`src/rtl/fnd_pkg.sv`:
```
// Shared register offsets and active-low 7-segment font constants for the FND scanner.
package fnd_pkg;

   localparam logic [4:0] FCR_OFF   = 5'h00;
   localparam logic [4:0] FDR_OFF   = 5'h04;
   localparam logic [4:0] FDP_OFF   = 5'h08;
   localparam logic [4:0] FDIV_OFF  = 5'h0C;
   localparam logic [4:0] FSTAT_OFF = 5'h10;
   localparam logic [4:0] FBRT_OFF  = 5'h14;

   // gfedcba, a segment is lit when its bit is 0
   localparam logic [6:0] SEG_0     = 7'h40;
   localparam logic [6:0] SEG_1     = 7'h79;
   localparam logic [6:0] SEG_2     = 7'h24;
   localparam logic [6:0] SEG_3     = 7'h30;
   localparam logic [6:0] SEG_4     = 7'h19;
   localparam logic [6:0] SEG_5     = 7'h12;
   localparam logic [6:0] SEG_6     = 7'h02;
   localparam logic [6:0] SEG_7     = 7'h78;
   localparam logic [6:0] SEG_8     = 7'h00;
   localparam logic [6:0] SEG_9     = 7'h10;
   localparam logic [6:0] SEG_A     = 7'h08;
   localparam logic [6:0] SEG_B     = 7'h03;
   localparam logic [6:0] SEG_C     = 7'h46;
   localparam logic [6:0] SEG_D     = 7'h21;
   localparam logic [6:0] SEG_E     = 7'h06;
   localparam logic [6:0] SEG_F     = 7'h0E;
   localparam logic [6:0] SEG_BLANK = 7'h7F;

endpackage

```
`src/rtl/apb_fnd_scan_if.sv`:
```
// APB3 bus bundle between the peripheral bridge (master) and the FND scanner (slave).
interface apb_fnd_scan_if;
   logic [4:0]  PADDR;
   logic        PSEL;
   logic        PENABLE;
   logic        PWRITE;
   logic [31:0] PWDATA;
   logic [31:0] PRDATA;
   logic        PREADY;
   logic        PSLVERR;

   modport master (
      output PADDR, PSEL, PENABLE, PWRITE, PWDATA,
      input  PRDATA, PREADY, PSLVERR
   );

   modport slave (
      input  PADDR, PSEL, PENABLE, PWRITE, PWDATA,
      output PRDATA, PREADY, PSLVERR
   );
endinterface

```
`src/rtl/fnd_hex_decoder.sv`:
```
// Combinational hex nibble to active-low gfedcba segment pattern.
module fnd_hex_decoder
   import fnd_pkg::*;
(
   input  logic [3:0] hex_dat,
   output logic [6:0] seg_dat
);

   always_comb begin
      seg_dat = SEG_BLANK;
      case (hex_dat)
         4'h0: seg_dat = SEG_0;
         4'h1: seg_dat = SEG_1;
         4'h2: seg_dat = SEG_2;
         4'h3: seg_dat = SEG_3;
         4'h4: seg_dat = SEG_4;
         4'h5: seg_dat = SEG_5;
         4'h6: seg_dat = SEG_6;
         4'h7: seg_dat = SEG_7;
         4'h8: seg_dat = SEG_8;
         4'h9: seg_dat = SEG_9;
         4'hA: seg_dat = SEG_A;
         4'hB: seg_dat = SEG_B;
         4'hC: seg_dat = SEG_C;
         4'hD: seg_dat = SEG_D;
         4'hE: seg_dat = SEG_E;
         4'hF: seg_dat = SEG_F;
         default: seg_dat = SEG_BLANK;
      endcase
   end

endmodule

```
`src/rtl/apb_fnd_scan.sv`:
```
// Zero-wait APB3 slave scanning a common-anode 7-segment display; pins are registered one cycle behind state.
// FND_BRIGHT_EN adds the FBRT duty register that PWM-gates the active common.
module apb_fnd_scan
   import fnd_pkg::*;
#(
   parameter int NUM_DIGITS = 4,
   parameter int DIV_W      = 16,
   parameter int DIV_RESET  = 49999
) (
   input  logic                  PCLK,
   input  logic                  PRESET,
   apb_fnd_scan_if.slave         apb,
   output logic [NUM_DIGITS-1:0] FND_comm,
   output logic [7:0]            FND_font
);

   localparam logic [2:0]       W_FCR    = FCR_OFF[4:2];
   localparam logic [2:0]       W_FDR    = FDR_OFF[4:2];
   localparam logic [2:0]       W_FDP    = FDP_OFF[4:2];
   localparam logic [2:0]       W_FDIV   = FDIV_OFF[4:2];
   localparam logic [2:0]       W_FSTAT  = FSTAT_OFF[4:2];
   localparam logic [2:0]       W_FBRT   = FBRT_OFF[4:2];
   localparam logic [2:0]       LAST_IDX = 3'(NUM_DIGITS - 1);
   localparam logic [DIV_W-1:0] FDIV_RST = DIV_W'(DIV_RESET);
   localparam logic [DIV_W-1:0] DIV_ONE  = DIV_W'(1);

   logic                    acc, wr, rd, mapped, tick, fdiv_wr, common_on;
   logic [2:0]              word;
   logic [31:0]             rdata;
   logic                    unused_bits;

   logic                    en_q, en_d;
   logic [NUM_DIGITS-1:0]   mask_q, mask_d;
   logic [4*NUM_DIGITS-1:0] fdr_q, fdr_d;
   logic [NUM_DIGITS-1:0]   fdp_q, fdp_d;
   logic [DIV_W-1:0]        fdiv_q, fdiv_d;
   logic [DIV_W-1:0]        div_cnt_q, div_cnt_d;
   logic [2:0]              idx_q, idx_d;
   logic [NUM_DIGITS-1:0]   comm_q, comm_d;
   logic [7:0]              font_q, font_d;

   logic [3:0]              cur_nib;
   logic                    cur_dp, cur_den;
   logic [6:0]              cur_seg;

`ifdef FND_BRIGHT_EN
   logic [3:0]              duty_q, duty_d;
   logic [3:0]              pwm_cnt_q, pwm_cnt_d;
`endif

   assign acc  = apb.PSEL & apb.PENABLE;
   assign wr   = acc & apb.PWRITE;
   assign rd   = acc & ~apb.PWRITE;
   assign word = apb.PADDR[4:2];

   // Byte lanes and the low address bits carry no meaning for this block
   assign unused_bits = ^{apb.PADDR[1:0], apb.PWDATA};

   always_comb begin
      mapped = 1'b0;
      case (word)
         W_FCR, W_FDR, W_FDP, W_FDIV, W_FSTAT: mapped = 1'b1;
`ifdef FND_BRIGHT_EN
         W_FBRT:                               mapped = 1'b1;
`endif
         default:                              mapped = 1'b0;
      endcase
   end

   always_comb begin
      en_d    = en_q;
      mask_d  = mask_q;
      fdr_d   = fdr_q;
      fdp_d   = fdp_q;
      fdiv_d  = fdiv_q;
      fdiv_wr = 1'b0;
`ifdef FND_BRIGHT_EN
      duty_d  = duty_q;
`endif
      if (wr) begin
         case (word)
            W_FCR: begin
               en_d   = apb.PWDATA[0];
               mask_d = apb.PWDATA[8 +: NUM_DIGITS];
            end
            W_FDR:   fdr_d = apb.PWDATA[4*NUM_DIGITS-1:0];
            W_FDP:   fdp_d = apb.PWDATA[NUM_DIGITS-1:0];
            W_FDIV: begin
               fdiv_d  = apb.PWDATA[DIV_W-1:0];
               fdiv_wr = 1'b1;
            end
`ifdef FND_BRIGHT_EN
            W_FBRT:  duty_d = apb.PWDATA[3:0];
`endif
            default: ;
         endcase
      end
   end

   always_comb begin
      rdata = '0;
      case (word)
         W_FCR: begin
            rdata[0]              = en_q;
            rdata[8 +: NUM_DIGITS] = mask_q;
         end
         W_FDR:   rdata[4*NUM_DIGITS-1:0] = fdr_q;
         W_FDP:   rdata[NUM_DIGITS-1:0]   = fdp_q;
         W_FDIV:  rdata[DIV_W-1:0]        = fdiv_q;
         W_FSTAT: rdata[2:0]              = idx_q;
`ifdef FND_BRIGHT_EN
         W_FBRT:  rdata[3:0]              = duty_q;
`endif
         default: ;
      endcase
   end

   assign apb.PRDATA  = rd ? rdata : 32'h0;
   assign apb.PREADY  = acc;
   assign apb.PSLVERR = acc & ~mapped;

   // A divider write restarts the current slot so the new period takes effect cleanly
   always_comb begin
      tick      = (div_cnt_q == fdiv_q);
      div_cnt_d = (fdiv_wr || tick) ? '0 : div_cnt_q + DIV_ONE;
      idx_d     = idx_q;
      if (tick) idx_d = (idx_q == LAST_IDX) ? 3'd0 : idx_q + 3'd1;
   end

   always_comb begin
      cur_nib = 4'h0;
      cur_dp  = 1'b0;
      cur_den = 1'b0;
      for (int i = 0; i < NUM_DIGITS; i++) begin
         if (idx_q == 3'(i)) begin
            cur_nib = fdr_q[4*i +: 4];
            cur_dp  = fdp_q[i];
            cur_den = mask_q[i];
         end
      end
   end

   fnd_hex_decoder u_hex_decoder (
      .hex_dat (cur_nib),
      .seg_dat (cur_seg)
   );

`ifdef FND_BRIGHT_EN
   assign common_on = (pwm_cnt_q <= duty_q);
   assign pwm_cnt_d = pwm_cnt_q + 4'd1;
`else
   assign common_on = 1'b1;
`endif

   // Disabled digits still occupy their slot, only blanked, so duty per digit is constant
   always_comb begin
      comm_d = '1;
      font_d = {1'b1, SEG_BLANK};
      if (en_q && cur_den) begin
         font_d = {~cur_dp, cur_seg};
         for (int i = 0; i < NUM_DIGITS; i++) begin
            if (idx_q == 3'(i)) comm_d[i] = ~common_on;
         end
      end
   end

   always_ff @(posedge PCLK or posedge PRESET) begin
      if (PRESET) begin
         en_q      <= 1'b0;
         mask_q    <= '1;
         fdr_q     <= '0;
         fdp_q     <= '0;
         fdiv_q    <= FDIV_RST;
         div_cnt_q <= '0;
         idx_q     <= 3'd0;
         comm_q    <= '1;
         font_q    <= 8'hFF;
`ifdef FND_BRIGHT_EN
         duty_q    <= 4'hF;
         pwm_cnt_q <= 4'h0;
`endif
      end else begin
         en_q      <= en_d;
         mask_q    <= mask_d;
         fdr_q     <= fdr_d;
         fdp_q     <= fdp_d;
         fdiv_q    <= fdiv_d;
         div_cnt_q <= div_cnt_d;
         idx_q     <= idx_d;
         comm_q    <= comm_d;
         font_q    <= font_d;
`ifdef FND_BRIGHT_EN
         duty_q    <= duty_d;
         pwm_cnt_q <= pwm_cnt_d;
`endif
      end
   end

   assign FND_comm = comm_q;
   assign FND_font = font_q;

endmodule
```
`src/flat_wrapper.sv`:
```
// flat-port wrapper written by rule: the top's interface ports become plain ports
module apb_fnd_scan_flat import fnd_pkg::*;
#(
   parameter int NUM_DIGITS = 4,
   parameter int DIV_W      = 16,
   parameter int DIV_RESET  = 49999
)
  (PCLK, PRESET, FND_comm, FND_font, apb_PADDR, apb_PSEL, apb_PENABLE, apb_PWRITE, apb_PWDATA, apb_PRDATA, apb_PREADY, apb_PSLVERR);
  apb_fnd_scan_if apb_i ();
  input  logic PCLK;
  input  logic PRESET;
  output logic [NUM_DIGITS-1:0] FND_comm;
  output logic [7:0] FND_font;
  input wire logic [$bits(apb_i.PADDR)-1:0] apb_PADDR;
  input wire logic [$bits(apb_i.PSEL)-1:0] apb_PSEL;
  input wire logic [$bits(apb_i.PENABLE)-1:0] apb_PENABLE;
  input wire logic [$bits(apb_i.PWRITE)-1:0] apb_PWRITE;
  input wire logic [$bits(apb_i.PWDATA)-1:0] apb_PWDATA;
  output wire logic [$bits(apb_i.PRDATA)-1:0] apb_PRDATA;
  output wire logic [$bits(apb_i.PREADY)-1:0] apb_PREADY;
  output wire logic [$bits(apb_i.PSLVERR)-1:0] apb_PSLVERR;
  assign apb_i.PADDR = apb_PADDR;
  assign apb_i.PSEL = apb_PSEL;
  assign apb_i.PENABLE = apb_PENABLE;
  assign apb_i.PWRITE = apb_PWRITE;
  assign apb_i.PWDATA = apb_PWDATA;
  assign apb_PRDATA = apb_i.PRDATA;
  assign apb_PREADY = apb_i.PREADY;
  assign apb_PSLVERR = apb_i.PSLVERR;
  apb_fnd_scan #(.NUM_DIGITS(NUM_DIGITS), .DIV_W(DIV_W), .DIV_RESET(DIV_RESET)) u_core (.PCLK(PCLK), .PRESET(PRESET), .apb(apb_i), .FND_comm(FND_comm), .FND_font(FND_font));
endmodule
```
`config.mk`:
```
export PLATFORM = asap7
export DESIGN_NAME = apb_fnd_scan_flat
export DESIGN_NICKNAME = d
export VERILOG_FILES = /design/src/rtl/fnd_pkg.sv /design/src/rtl/apb_fnd_scan_if.sv /design/src/rtl/fnd_hex_decoder.sv /design/src/rtl/apb_fnd_scan.sv /design/src/flat_wrapper.sv
export SDC_FILE = /design/constraint.sdc
export NUM_CORES = 1
export LEC_CHECK = 0
export BUFFER_PORTS_ARGS = -buffer_cell BUFx2_ASAP7_75t_R
export CORE_MARGIN = 1
export CORE_UTILIZATION = 38
export CORNER = TC
export CTS_CLUSTER_DIAMETER = 10
export DETAILED_ROUTE_END_ITERATION = 12
export PLACE_DENSITY_LB_ADDON = 0.1
export SLEW_MARGIN = 20
export SYNTH_ARGS = -nofsm -noshare
export SYNTH_HDL_FRONTEND = slang
export SYNTH_HIERARCHICAL = 1
export SYNTH_MINIMUM_KEEP_SIZE = 0
export SYNTH_SLANG_ARGS = --single-unit
```
`constraint.sdc`:
```
# times in ps, capacitances in fF
create_clock -name PCLK -period 840 [get_ports PCLK]
set_input_delay 252 -clock PCLK [delete_from_list [all_inputs] [get_ports PCLK]]
set_output_delay 252 -clock PCLK [all_outputs]
set_load 2 [all_outputs]
```
---- After elaboration in Yosys (flattened, before gate mapping) ----
Memories as Yosys holds them, arrays and structs flattened.
Cells that the tools add are included.
cells by class
  order comparisons ....................... 0
  div/mod/pow operators ................... 0
  equal/unequal tests ..................... 8
  shifts and indexed selects .............. 0
  multiply operators ...................... 0
  add/sub/neg operators ................... 2
  muxes and demuxes ....................... 30
  reduce and logical (&&, ||, !) cells .... 9
  bitwise logic cells ..................... 7
operator list
  operator                 number
  $mux W16                 2
  $mux W4                  5
  $add A16 B1 Y16 const B  1
  $eq A16 B16 Y1           1
  $pmux W4 S2              2
  $mux W1                  15
  $eq A3 B2 Y1 const B     4
  $pmux W4 S3              1
  $mux W8                  1
  $pmux W2 S4              1
  $reduce_and A2 Y1        4
  $eq A3 B1 Y1 const B     2
  $logic_not A3 Y1         2
  $pmux W1 S5              1
  $reduce_or A5 Y1         1
  $and A1 B1 Y1            4
  $add A3 B1 Y3 const B    1
  $eq A3 B3 Y1 const B     1
  $mux W3                  1
  $not A1 Y1               3
  $pmux W1 S3              1
  $logic_and A1 B1 Y1      1
  $logic_or A1 B1 Y1       1
word-level totals
  latch bits .............................. 0
  memories kept ........................... 1
  output and inout port bits .............. 46
  word-level logic and storage cells ...... 66
  memory bits (read-only) ................. 112
  bits in registers ....................... 72
  RAM bits ................................ 0
memories
  memory            words  bits a word  read ports  clocked after Yosys merged registers in  write ports  line                   source
  (name not given)  16     7            1           0                                        0            fnd_hex_decoder.sv:11  case (hex_dat)

---- Longest topological paths before layout ----
Gate-level depths: netlist of the first run.
  depth in word-level cells ............... 7
  mapped depth ............................ 10

---- Modules after synthesis ----
Netlist of the first run, hierarchy kept.
by module, submodules not included
  module           cells an instance  area an instance (sq um)  times used  sequential area each (sq um)
  apb_fnd_scan     410                58.480                    1           27.294
  fnd_hex_decoder  32                 3.149                     1           0.000

---- Least setup slack after synthesis of the first run ----
No wires, ideal clock.
  kind .................................... input port to output port
  from .................................... in apb_PADDR[2]
  to ...................................... out apb_PRDATA[2]
  stages .................................. 6
  path slack .............................. 184.0 ps
  arrival ................................. 404.0 ps
  buffers on the path ..................... 2
  cell sequence ........................... BUFx2 > OR2x2 > BUFx2 > OR2x2 > OA222x2 > NOR2x1
on the way
  longest elaborated chain between the ends .. 3
  elaborated cells on any way between the ends .. 6
RTL lines
  element                                     line                 source
  from (decl)                                 flat_wrapper.sv:14   input wire logic [$bits(apb_i.PADDR)-1:0] apb_PADDR;
  $eq A3 B3 Y1, or another cell as far along  apb_fnd_scan.sv:102  case (word)
  $pmux W2 S4 (*)                             apb_fnd_scan.sv:102
  $mux W16 (*)                                apb_fnd_scan.sv:118  assign apb.PRDATA = rd ? rdata : 32'h0;
  to (decl)                                   flat_wrapper.sv:19   output wire logic [$bits(apb_i.PRDATA)-1:0] apb_PRDATA;
Every way passes the cells marked *; elsewhere a longest branch is shown, timed or not.

---- Worst setup path after layout of the first run ----
  from .................................... in apb_PADDR[3]
  to ...................................... out apb_PRDATA[11]
on the way
  longest elaborated chain between the ends .. 3
  elaborated cells on any way between the ends .. 5
RTL lines
  element                                     line
  $eq A3 B2 Y1, or another cell as far along  apb_fnd_scan.sv:102
  $pmux W4 S3 (*)                             apb_fnd_scan.sv:102
  $mux W16 (*)                                apb_fnd_scan.sv:118
Marks and branches as above.

==> results of run 1 <==
-- path summary, 6_finish.rpt --
path                                       start                  to  slack [ps]  cells after the start
worst min-delay path            u_core/fdr_q[12]    u_core/fdr_q[12]          71                      2
max in group asynchronous                 PRESET    u_core/fdiv_q[2]         446                      3
worst max-delay path                apb_PADDR[3]      apb_PRDATA[11]         163                      6
worst min register to register  u_core/fdr_q[12]    u_core/fdr_q[12]          71                      2
worst max register to register   u_core/idx_q[0]  u_core/FND_font[6]         407                      8
min in group asynchronous                 PRESET     u_core/fdr_q[9]         216                      2
-- kinds of logic after synthesis --
logic type	share of synthesized area
compound gates	0.174
xor+xnor	0.0546
fa+ha+maj	0.00213
buf+inv	0.0783
flops	0.443
other cells	0.00142
simple gates	0.247
-- area by class of cell --
type | count | area (µm²) | share of cell area
clock inverters | 2 | 0.146 | 0.00206
inverters | 40 | 1.82 | 0.0257
multi-input cells | 289 | 29.4 | 0.415
flip-flops and latches | 72 | 27.3 | 0.385
well taps | 92 | 2.68 | 0.0378
tie cells | 88 | 3.85 | 0.0543
repair buffers | 56 | 4.13 | 0.0582
clock buffers | 14 | 1.59 | 0.0224
-- worst min-delay path, cell delays in order, from the launching register on --
cell	delay [ps]
DFFASRHQNx1	61
NAND2x1	11
OA21x2	16
-- state kept, by name, summed over array words and instances, names as in the netlist --
register	cells
u_core/fdp_q	4
u_core/div_cnt_q	16
u_core/mask_q	4
u_core/FND_comm	4
u_core/fdiv_q	16
u_core/FND_font	8
u_core/fdr_q	16
u_core/en_q	1
u_core/idx_q	3
-- synth_stat cells (2+ instances only) --
cell / number / share of area
NAND2x1: 73 / 0.10
DFFASRHQNx1: 72 / 0.44
OA21x2: 49 / 0.081
INVx1: 38 / 0.027
BUFx2: 35 / 0.041
OA211x2: 22 / 0.042
OR2x2: 22 / 0.031
XOR2x2: 20 / 0.052
AO21x1: 16 / 0.023
OR3x1: 16 / 0.023
NOR2x1: 14 / 0.020
AND2x2: 10 / 0.014
AND3x1: 10 / 0.014
AND3x2: 6 / 0.0099
OR4x1: 6 / 0.0099
AND2x4: 5 / 0.012
OAI21x1: 4 / 0.0076
OR5x1: 4 / 0.0076
BUFx3: 2 / 0.0028
BUFx6f: 2 / 0.0047
OA222x2: 2 / 0.0057
OA22x2: 2 / 0.0047
-- stage by stage --
step / util / power (mW) / area, µm² / setup WS, ps
global route: 0.450 / 0.325 / 70.9 / 156
detailed placement: 0.439 / 0.247 / 69.2 / 163
finish: 0.450 / 0.313 / 70.9 / 163
global placement: 0.439 / 0.246 / 69.2 / 162
CTS: 0.450 / 0.316 / 70.9 / 163
floorplan: - / 0.232 / 65.4 / 184
-- report_power, final --
group,internal [mW],total (mW),leakage [nW],switching (mW)
Clock,0.0343,0.0696,2.08,0.0352
Combinational,0.0619,0.105,35.7,0.0431
Sequential,0.117,0.139,13.3,0.0217
Total,0.213,0.313,51.1,0.100
-- metal layers --
metal | routed length, µm | track usage | up-vias
M1 | - | - | 1583
M2 | 470 | 0.155 | 2379
M3 | 635 | 0.151 | 182
M4 | 88 | 0.0211 | 54
M5 | 52 | 0.0276 | 0
M6 | 0 | 0 | 0
M7 | 0 | 0 | -
==> results.json, run 1 <==
{
  "ys_seq_elements": 72,
  "antennaDiodeCount": 0,
  "tns_ps": 0,
  "first_pass_iters": 2,
  "initial_core_util": 0.391,
  "yosysUniqueCellTypes": 34,
  "layout-drive-gt1-share": 0.387,
  "whs_ps": 71.0,
  "via_per_inst": 6.43,
  "worst_pin_slew_ps": 186,
  "dr_total_vias": 4198,
  "async_reset_ff_frac": 1.00,
  "boundaryPins": 88,
  "final_cells": 653,
  "numCtsBuffers": 9,
  "powerDensity_mw_per_mm2": 4420,
  "synth_seq_area_share": 0.443,
  "cpPeakStageDelay_ps": 47,
  "cts_tree": "done",
  "syn_avg_cell_area_um2": 0.139,
  "final_common_cell": "NAND2x1",
  "cpLargestDelayFamily": "buffers and inverters",
  "layout_common_cells": "NAND2x1, DFFASRHQNx1, TIEHIx1",
  "period_share": 0.805,
  "coreArea_um2": 158,
  "wl_per_cell_um": 1.91,
  "status": "complete, no violations",
  "cts.sinks": 72,
  "fill_cells": 876,
  "synthCells": 442,
  "grt_pass1_vias": 3866,
  "setup-violations-final": 0,
  "path_class": "in -> out",
  "cts_max_level": 3,
  "crit_required_ps": 588,
  "drc": 0,
  "wirelength_um": 1250,
  "clkTransAtPathRegs_ps": 24,
  "p_leak_nw": 51.1,
  "fp-row-count": 46,
  "crit_path_end_kind": "output port",
  "place_inst": 637,
  "grt_max_degree": 47,
  "drtIter0Drc": 54,
  "die_area_um2": 217,
  "area_growth_pct": 15.1,
  "start_kind": "primary input",
  "period_minus_slack_ps": 677,
  "arrival_ps": 425,
  "cp_max_fo": 26,
  "cts_setup_buffers": 0,
  "final_antenna_net_count": 0,
  "cpMostUsedCell": "BUFx2",
  "overflow": 0,
  "dp_hpwl_um": 943,
  "io_buffers": 53,
  "worstPathCellList": "BUFx2, BUFx3, NAND2x1, OA211x2, OA21x2, BUFx2",
  "hold_viol_final": 0,
  "cts.path.max_buffers": 2,
  "layout.nets": 598,
  "grt_pass1_wl_um": 1940,
  "ys.flop_type": "DFFASRHQNx1",
  "maxSlewViolCount": 0,
  "max_cap_viol_count": 0,
  "gp_congestion": 0.522,
  "skew_ps": 5.02,
  "grt_usage": 0.0727,
  "ctsHoldBuffers": 0,
  "ys_warn_count": 34,
  "cts_root_buf": "BUFx4",
  "die_w_um": 14.7,
  "fmax_mhz": 1480,
  "grt_setup_unrepaired": "no",
  "ir_drop_mv": 1.02,
  "fp.dieH_um": 14.7,
  "critPathBufInv": 3,
  "post_cts_resized": 0,
  "critPathSlowestCell": "BUFx3",
  "synth.cell_area_um2": 61.6,
  "max-slew-margin-rel": 0.420,
  "insertion_delay_ps": 64,
  "min-delay-path-class": "reg -> reg"
}
Note: power is estimated with default switching activity, not from simulation.
==> run 2: changes to the inputs <==
==> constraint.sdc (replaced) <==
# times in ps, capacitances in fF
create_clock -name PCLK -period 565 [get_ports PCLK]
set_input_delay 169.5 -clock PCLK [delete_from_list [all_inputs] [get_ports PCLK]]
set_output_delay 169.5 -clock PCLK [all_outputs]
set_load 2 [all_outputs]
==> results.json, run 2 (synthesis gave the netlist of run 1 again) <==
{
  "p_leak_nw": 52.3,
  "die_w_um": 14.7,
  "status": "complete, no violations",
  "final_antenna_net_count": 0,
  "fin_util": 0.454,
  "setup.worst_path.start": "apb_PADDR[3]",
  "clkPwrFrac": 0.234,
  "use_m3": 0.155,
  "antennaDiodeCount": 0,
  "use_m4": 0.0193,
  "pwr-share-comb": 0.331,
  "first_pass_iters": 4,
  "grt_pass1_vias": 3967,
  "maxSlewViolCount": 0,
  "clkTransAtPathRegs_ps": 24,
  "boundaryPins": 88,
  "grt_setup_unrepaired": "no",
  "drtIter0Drc": 90,
  "route.m3.wl_um": 646,
  "final_cells": 655,
  "layout_common_cells": "NAND2x1, DFFASRHQNx1, TIEHIx1",
  "rrSetupSlack_ps": 211,
  "layout-drive-gt1-share": 0.389,
  "dr_total_vias": 4129,
  "worst_pin_slew_ps": 155,
  "period_minus_slack_ps": 515,
  "wirelength_um": 1250,
  "insertion_delay_ps": 63,
  "cts.sinks": 72,
  "initial_core_util": 0.391,
  "rr_worst_depth": 9,
  "cts_root_buf": "BUFx4",
  "worstSetupEndpoint": "apb_PRDATA[2]",
  "arrival_ps": 346,
  "cp_max_fo": 27,
  "min-delay-path-class": "reg -> reg",
  "coreArea_um2": 158,
  "place_inst": 639,
  "reg2reg_from": "u_core/idx_q[0]",
  "grt_max_degree": 55,
  "fmax_mhz": 1940,
  "grt_pass1_wl_um": 1980,
  "hold_viol_final": 0,
  "crit_required_ps": 396,
  "period_share": 0.912,
  "crit_path_end_kind": "output port",
  "cts.path.max_buffers": 2,
  "swShare": 0.313,
  "power_frac_seq": 0.434,
  "wl_per_cell_um": 1.91,
  "fp.dieH_um": 14.7,
  "reg2reg_to": "u_core/FND_font[0]",
  "ctsHoldBuffers": 0,
  "tns_ps": 0,
  "skew_ps": 4.21,
  "max-slew-margin-rel": 0.515,
  "overflow": 0,
  "m2Wirelength_um": 478,
  "path_class": "in -> out",
  "min_from": "u_core/fdr_q[7]",
  "cts_tree": "done",
  "p_sw_mw": 0.149,
  "powerDensity_mw_per_mm2": 6630,
  "grt-busiest-layer": "M2",
  "max_cap_viol_count": 0,
  "io_buffers": 53,
  "fill_cells": 891,
  "internal-power_mw": 0.326,
  "area_growth_pct": 16.0,
  "m4WireLength_um": 78,
  "setup-violations-final": 0,
  "via_per_inst": 6.30,
  "dp_hpwl_um": 957,
  "post_cts_resized": 0,
  "die_area_um2": 217,
  "drc": 0,
  "grt_usage": 0.0732,
  "fp-row-count": 46,
  "start_kind": "primary input",
  "ir_drop_mv": 1.50,
  "layout.nets": 600,
  "numCtsBuffers": 9,
  "final_common_cell": "NAND2x1",
  "cts_max_level": 3,
  "use_m2": 0.155,
  "cts_setup_buffers": 0,
  "reg_top3": "u_core/div_cnt_q (16), u_core/fdiv_q (16), u_core/fdr_q (16)",
  "gp_congestion": 0.531
}
[run 2: worst min path at each step]
| stage | endpoint | slack, ps | cells past startpoint |
|---|---|---|---|
| 6_report | u_core/fdr_q[7] | 71 | 2 |
| 3_3_place_gp | u_core/fdr_q[12] | 71 | 2 |
| 5_1_grt | u_core/fdr_q[7] | 73 | 2 |
| 4_1_cts | u_core/fdr_q[7] | 70 | 2 |
| 3_5_place_dp | u_core/fdr_q[11] | 70 | 2 |
| 2_1_floorplan | u_core/fdr_q[10] | 69 | 2 |
[run 2: power groups by stage]
| stage | combinational (mW) | clock (mW) | sequential [mW] |
|---|---|---|---|
| 2_1_floorplan | 0.139 | 0 | 0.205 |
| 3_3_place_gp | 0.156 | 0 | 0.210 |
| 3_5_place_dp | 0.157 | 0 | 0.210 |
| 4_1_cts | 0.158 | 0.113 | 0.206 |
| 5_1_grt | 0.166 | 0.117 | 0.209 |
| 6_report | 0.157 | 0.111 | 0.206 |
[run 2: critical path: stages]
cell and delay [ps]:
BUFx2 21, BUFx6f 30, NAND2x1 27, OA22x2 27, OA222x2 34, NOR2x1 10, BUFx2 23
[run 2: cell type report]
cell class | count | area (µm²) | share of cell area
multi-input combinational | 289 | 29.4 | 0.412
sequential | 72 | 27.3 | 0.382
timing repair buffer | 58 | 4.53 | 0.0634
tie | 88 | 3.85 | 0.0538
tap | 92 | 2.68 | 0.0375
clock buffer | 15 | 1.82 | 0.0255
inverter | 40 | 1.82 | 0.0255
clock inverter | 1 | 0.0729 | 0.00102
[run 2: through the flow]
stage	worst slack (ps)	instance area (µm²)	power, mW	hold slack [ps]
4_1_cts	48.9	71.5	0.477	70.4
3_5_place_dp	48.9	69.6	0.368	70.5
5_1_grt	44.3	71.5	0.492	73.0
2_1_floorplan	74.0	65.4	0.345	69.0
3_3_place_gp	49.7	69.6	0.366	71.0
6_report	49.9	71.5	0.474	70.6
[run 2: metal layers]
metal,part of all wire,vias to the layer above
M2,0.38,2327
M1,-,1587
M3,0.52,161
M4,0.062,54
M7,0,-
M6,0,0
M5,0.036,0
==> run 3: changes to the inputs <==
--- a/config.mk
+++ b/config.mk
@@ -12,6 +12,7 @@
 export CTS_CLUSTER_DIAMETER = 10
 export DETAILED_ROUTE_END_ITERATION = 12
 export PLACE_DENSITY_LB_ADDON = 0.1
+export REMOVE_ABC_BUFFERS = 1
 export SLEW_MARGIN = 20
 export SYNTH_ARGS = -nofsm -noshare
 export SYNTH_HDL_FRONTEND = slang
==> results.json, run 3 (synthesis gave the netlist of run 1 again) <==
{
  "grt_setup_unrepaired": "no",
  "cts_setup_buffers": 0,
  "gp_congestion": 0.539,
  "grt_pass1_vias": 3903,
  "overflow": 0,
  "max_cap_viol_count": 0,
  "p_sw_mw": 0.149,
  "min-delay-path-class": "reg -> reg",
  "layout_common_cells": "NAND2x1, DFFASRHQNx1, TIEHIx1",
  "io_buffers": 53,
  "drtIter0Drc": 93,
  "layout.nets": 601,
  "final_cells": 655,
  "clkTransAtPathRegs_ps": 23,
  "tns_ps": 0,
  "layout-drive-gt1-share": 0.389,
  "grt_usage": 0.0731,
  "m2Wirelength_um": 488,
  "power_frac_seq": 0.442,
  "powerDensity_mw_per_mm2": 6540,
  "maxSlewViolCount": 0,
  "initial_core_util": 0.391,
  "cp_max_fo": 15,
  "route.m3.wl_um": 638,
  "arrival_ps": 365,
  "grt_max_degree": 34,
  "die_area_um2": 217,
  "clkPwrFrac": 0.222,
  "hold_depth": 2,
  "area_growth_pct": 15.6,
  "ir_drop_mv": 1.78,
  "crit_required_ps": 396,
  "hold_viol_final": 0,
  "pwr-share-comb": 0.335,
  "setup-violations-final": 0,
  "rr_worst_depth": 9,
  "cts_tree": "done",
  "status": "complete, no violations",
  "drc": 0,
  "dr_total_vias": 4201,
  "whs_ps": 70.3,
  "swShare": 0.319,
  "worstPathCellList": "BUFx2, INVx1, OR3x1, AO21x1, OA211x2, NOR2x1, BUFx2",
  "fp.dieH_um": 14.7,
  "critPathSlowestCell": "OA211x2",
  "worst_pin_slew_ps": 157,
  "die_w_um": 14.7,
  "internal-power_mw": 0.317,
  "fp-row-count": 46,
  "wl_per_cell_um": 1.92,
  "post_cts_resized": 0,
  "cpMostUsedCell": "BUFx2",
  "boundaryPins": 88,
  "cts_max_level": 3,
  "final_common_cell": "NAND2x1",
  "via_per_inst": 6.41,
  "reg_top3": "u_core/div_cnt_q (16), u_core/fdiv_q (16), u_core/fdr_q (16)",
  "cpPeakStageDelay_ps": 38,
  "period_share": 0.947,
  "dp_hpwl_um": 943,
  "place_inst": 640,
  "numCtsBuffers": 9,
  "first_pass_iters": 3,
  "coreArea_um2": 158,
  "cts.path.max_buffers": 2,
  "wirelength_um": 1260,
  "final_antenna_net_count": 0,
  "skew_ps": 3.93,
  "fmax_mhz": 1870,
  "grt_pass1_wl_um": 1960,
  "path_class": "in -> out",
  "antennaDiodeCount": 0,
  "max-slew-margin-rel": 0.509,
  "crit_path_end_kind": "output port",
  "cts_root_buf": "BUFx4",
  "m4WireLength_um": 70,
  "cts.sinks": 72,
  "period_minus_slack_ps": 535,
  "p_leak_nw": 51.8,
  "start_kind": "primary input",
  "insertion_delay_ps": 63,
  "ctsHoldBuffers": 0
}
## run 3: cell types whose count changed in the layout (fill, tap and decap cells not counted)
cell	previous run	this run
BUFx2	55	54
INVx3	1	2
BUFx3	2	4
BUFx10	3	1
## run 3: per-stage QoR
stage / setup slack, ps / utilization / area [µm²] / power [mW]
final: 30.1 / 0.452 / 71.3 / 0.466
after CTS: 31.1 / 0.452 / 71.3 / 0.470
after global placement: 34.3 / 0.441 / 69.6 / 0.365
after global routing: 23.8 / 0.452 / 71.3 / 0.484
after detailed placement: 31.3 / 0.441 / 69.6 / 0.367
after floorplan: 78.7 / - / 62.4 / 0.338
## run 3: cell type report
| cell class | instances | area [µm²] |
|---|---|---|
| clock buffers | 13 | 1.55 |
| flip-flops and latches | 72 | 27.3 |
| well taps | 92 | 2.68 |
| repair buffers | 59 | 4.51 |
| clock inverters | 2 | 0.146 |
| fillers | 884 | 86.3 |
| multi-input cells | 289 | 29.4 |
| tie cells | 88 | 3.85 |
| inverters | 40 | 1.82 |
## run 3: metal layers
metal	global-route usage	vias to the layer above	share of wire
M3	0.150	157	0.51
M1	-	1588	-
M7	0	-	0
M5	0.0317	0	0.046
M6	0	0	0
M4	0.0176	56	0.056
M2	0.158	2400	0.39
## run 3: path summary, 6_finish.rpt
check | start | to | slack, ps
hold / removal | u_core/fdr_q[8] | u_core/fdr_q[8] | 70
hold reg to reg | u_core/fdr_q[8] | u_core/fdr_q[8] | 70
min in group asynchronous | PRESET | u_core/fdr_q[5] | 139
setup / recovery | apb_PADDR[3] | apb_PRDATA[1] | 30
setup reg to reg | u_core/idx_q[0] | u_core/FND_font[6] | 190
max in group asynchronous | PRESET | u_core/fdiv_q[9] | 316
## run 3: worst max-delay path: cells and delay by family
| kind | cells | cell delay [ps] |
|---|---|---|
| buffers and inverters | 3 | 89 |
| and+or+nand+nor | 2 | 45 |
| AOI/OAI and AO/OA | 2 | 58 |
## run 3: power by group through the flow
stage / Sequential, mW / Clock, mW / Combinational, mW
detailed placement: 0.211 / 0 / 0.157
global route: 0.209 / 0.110 / 0.165
finish: 0.206 / 0.104 / 0.156
floorplan: 0.205 / 0 / 0.133
global placement: 0.210 / 0 / 0.155
CTS: 0.207 / 0.106 / 0.157
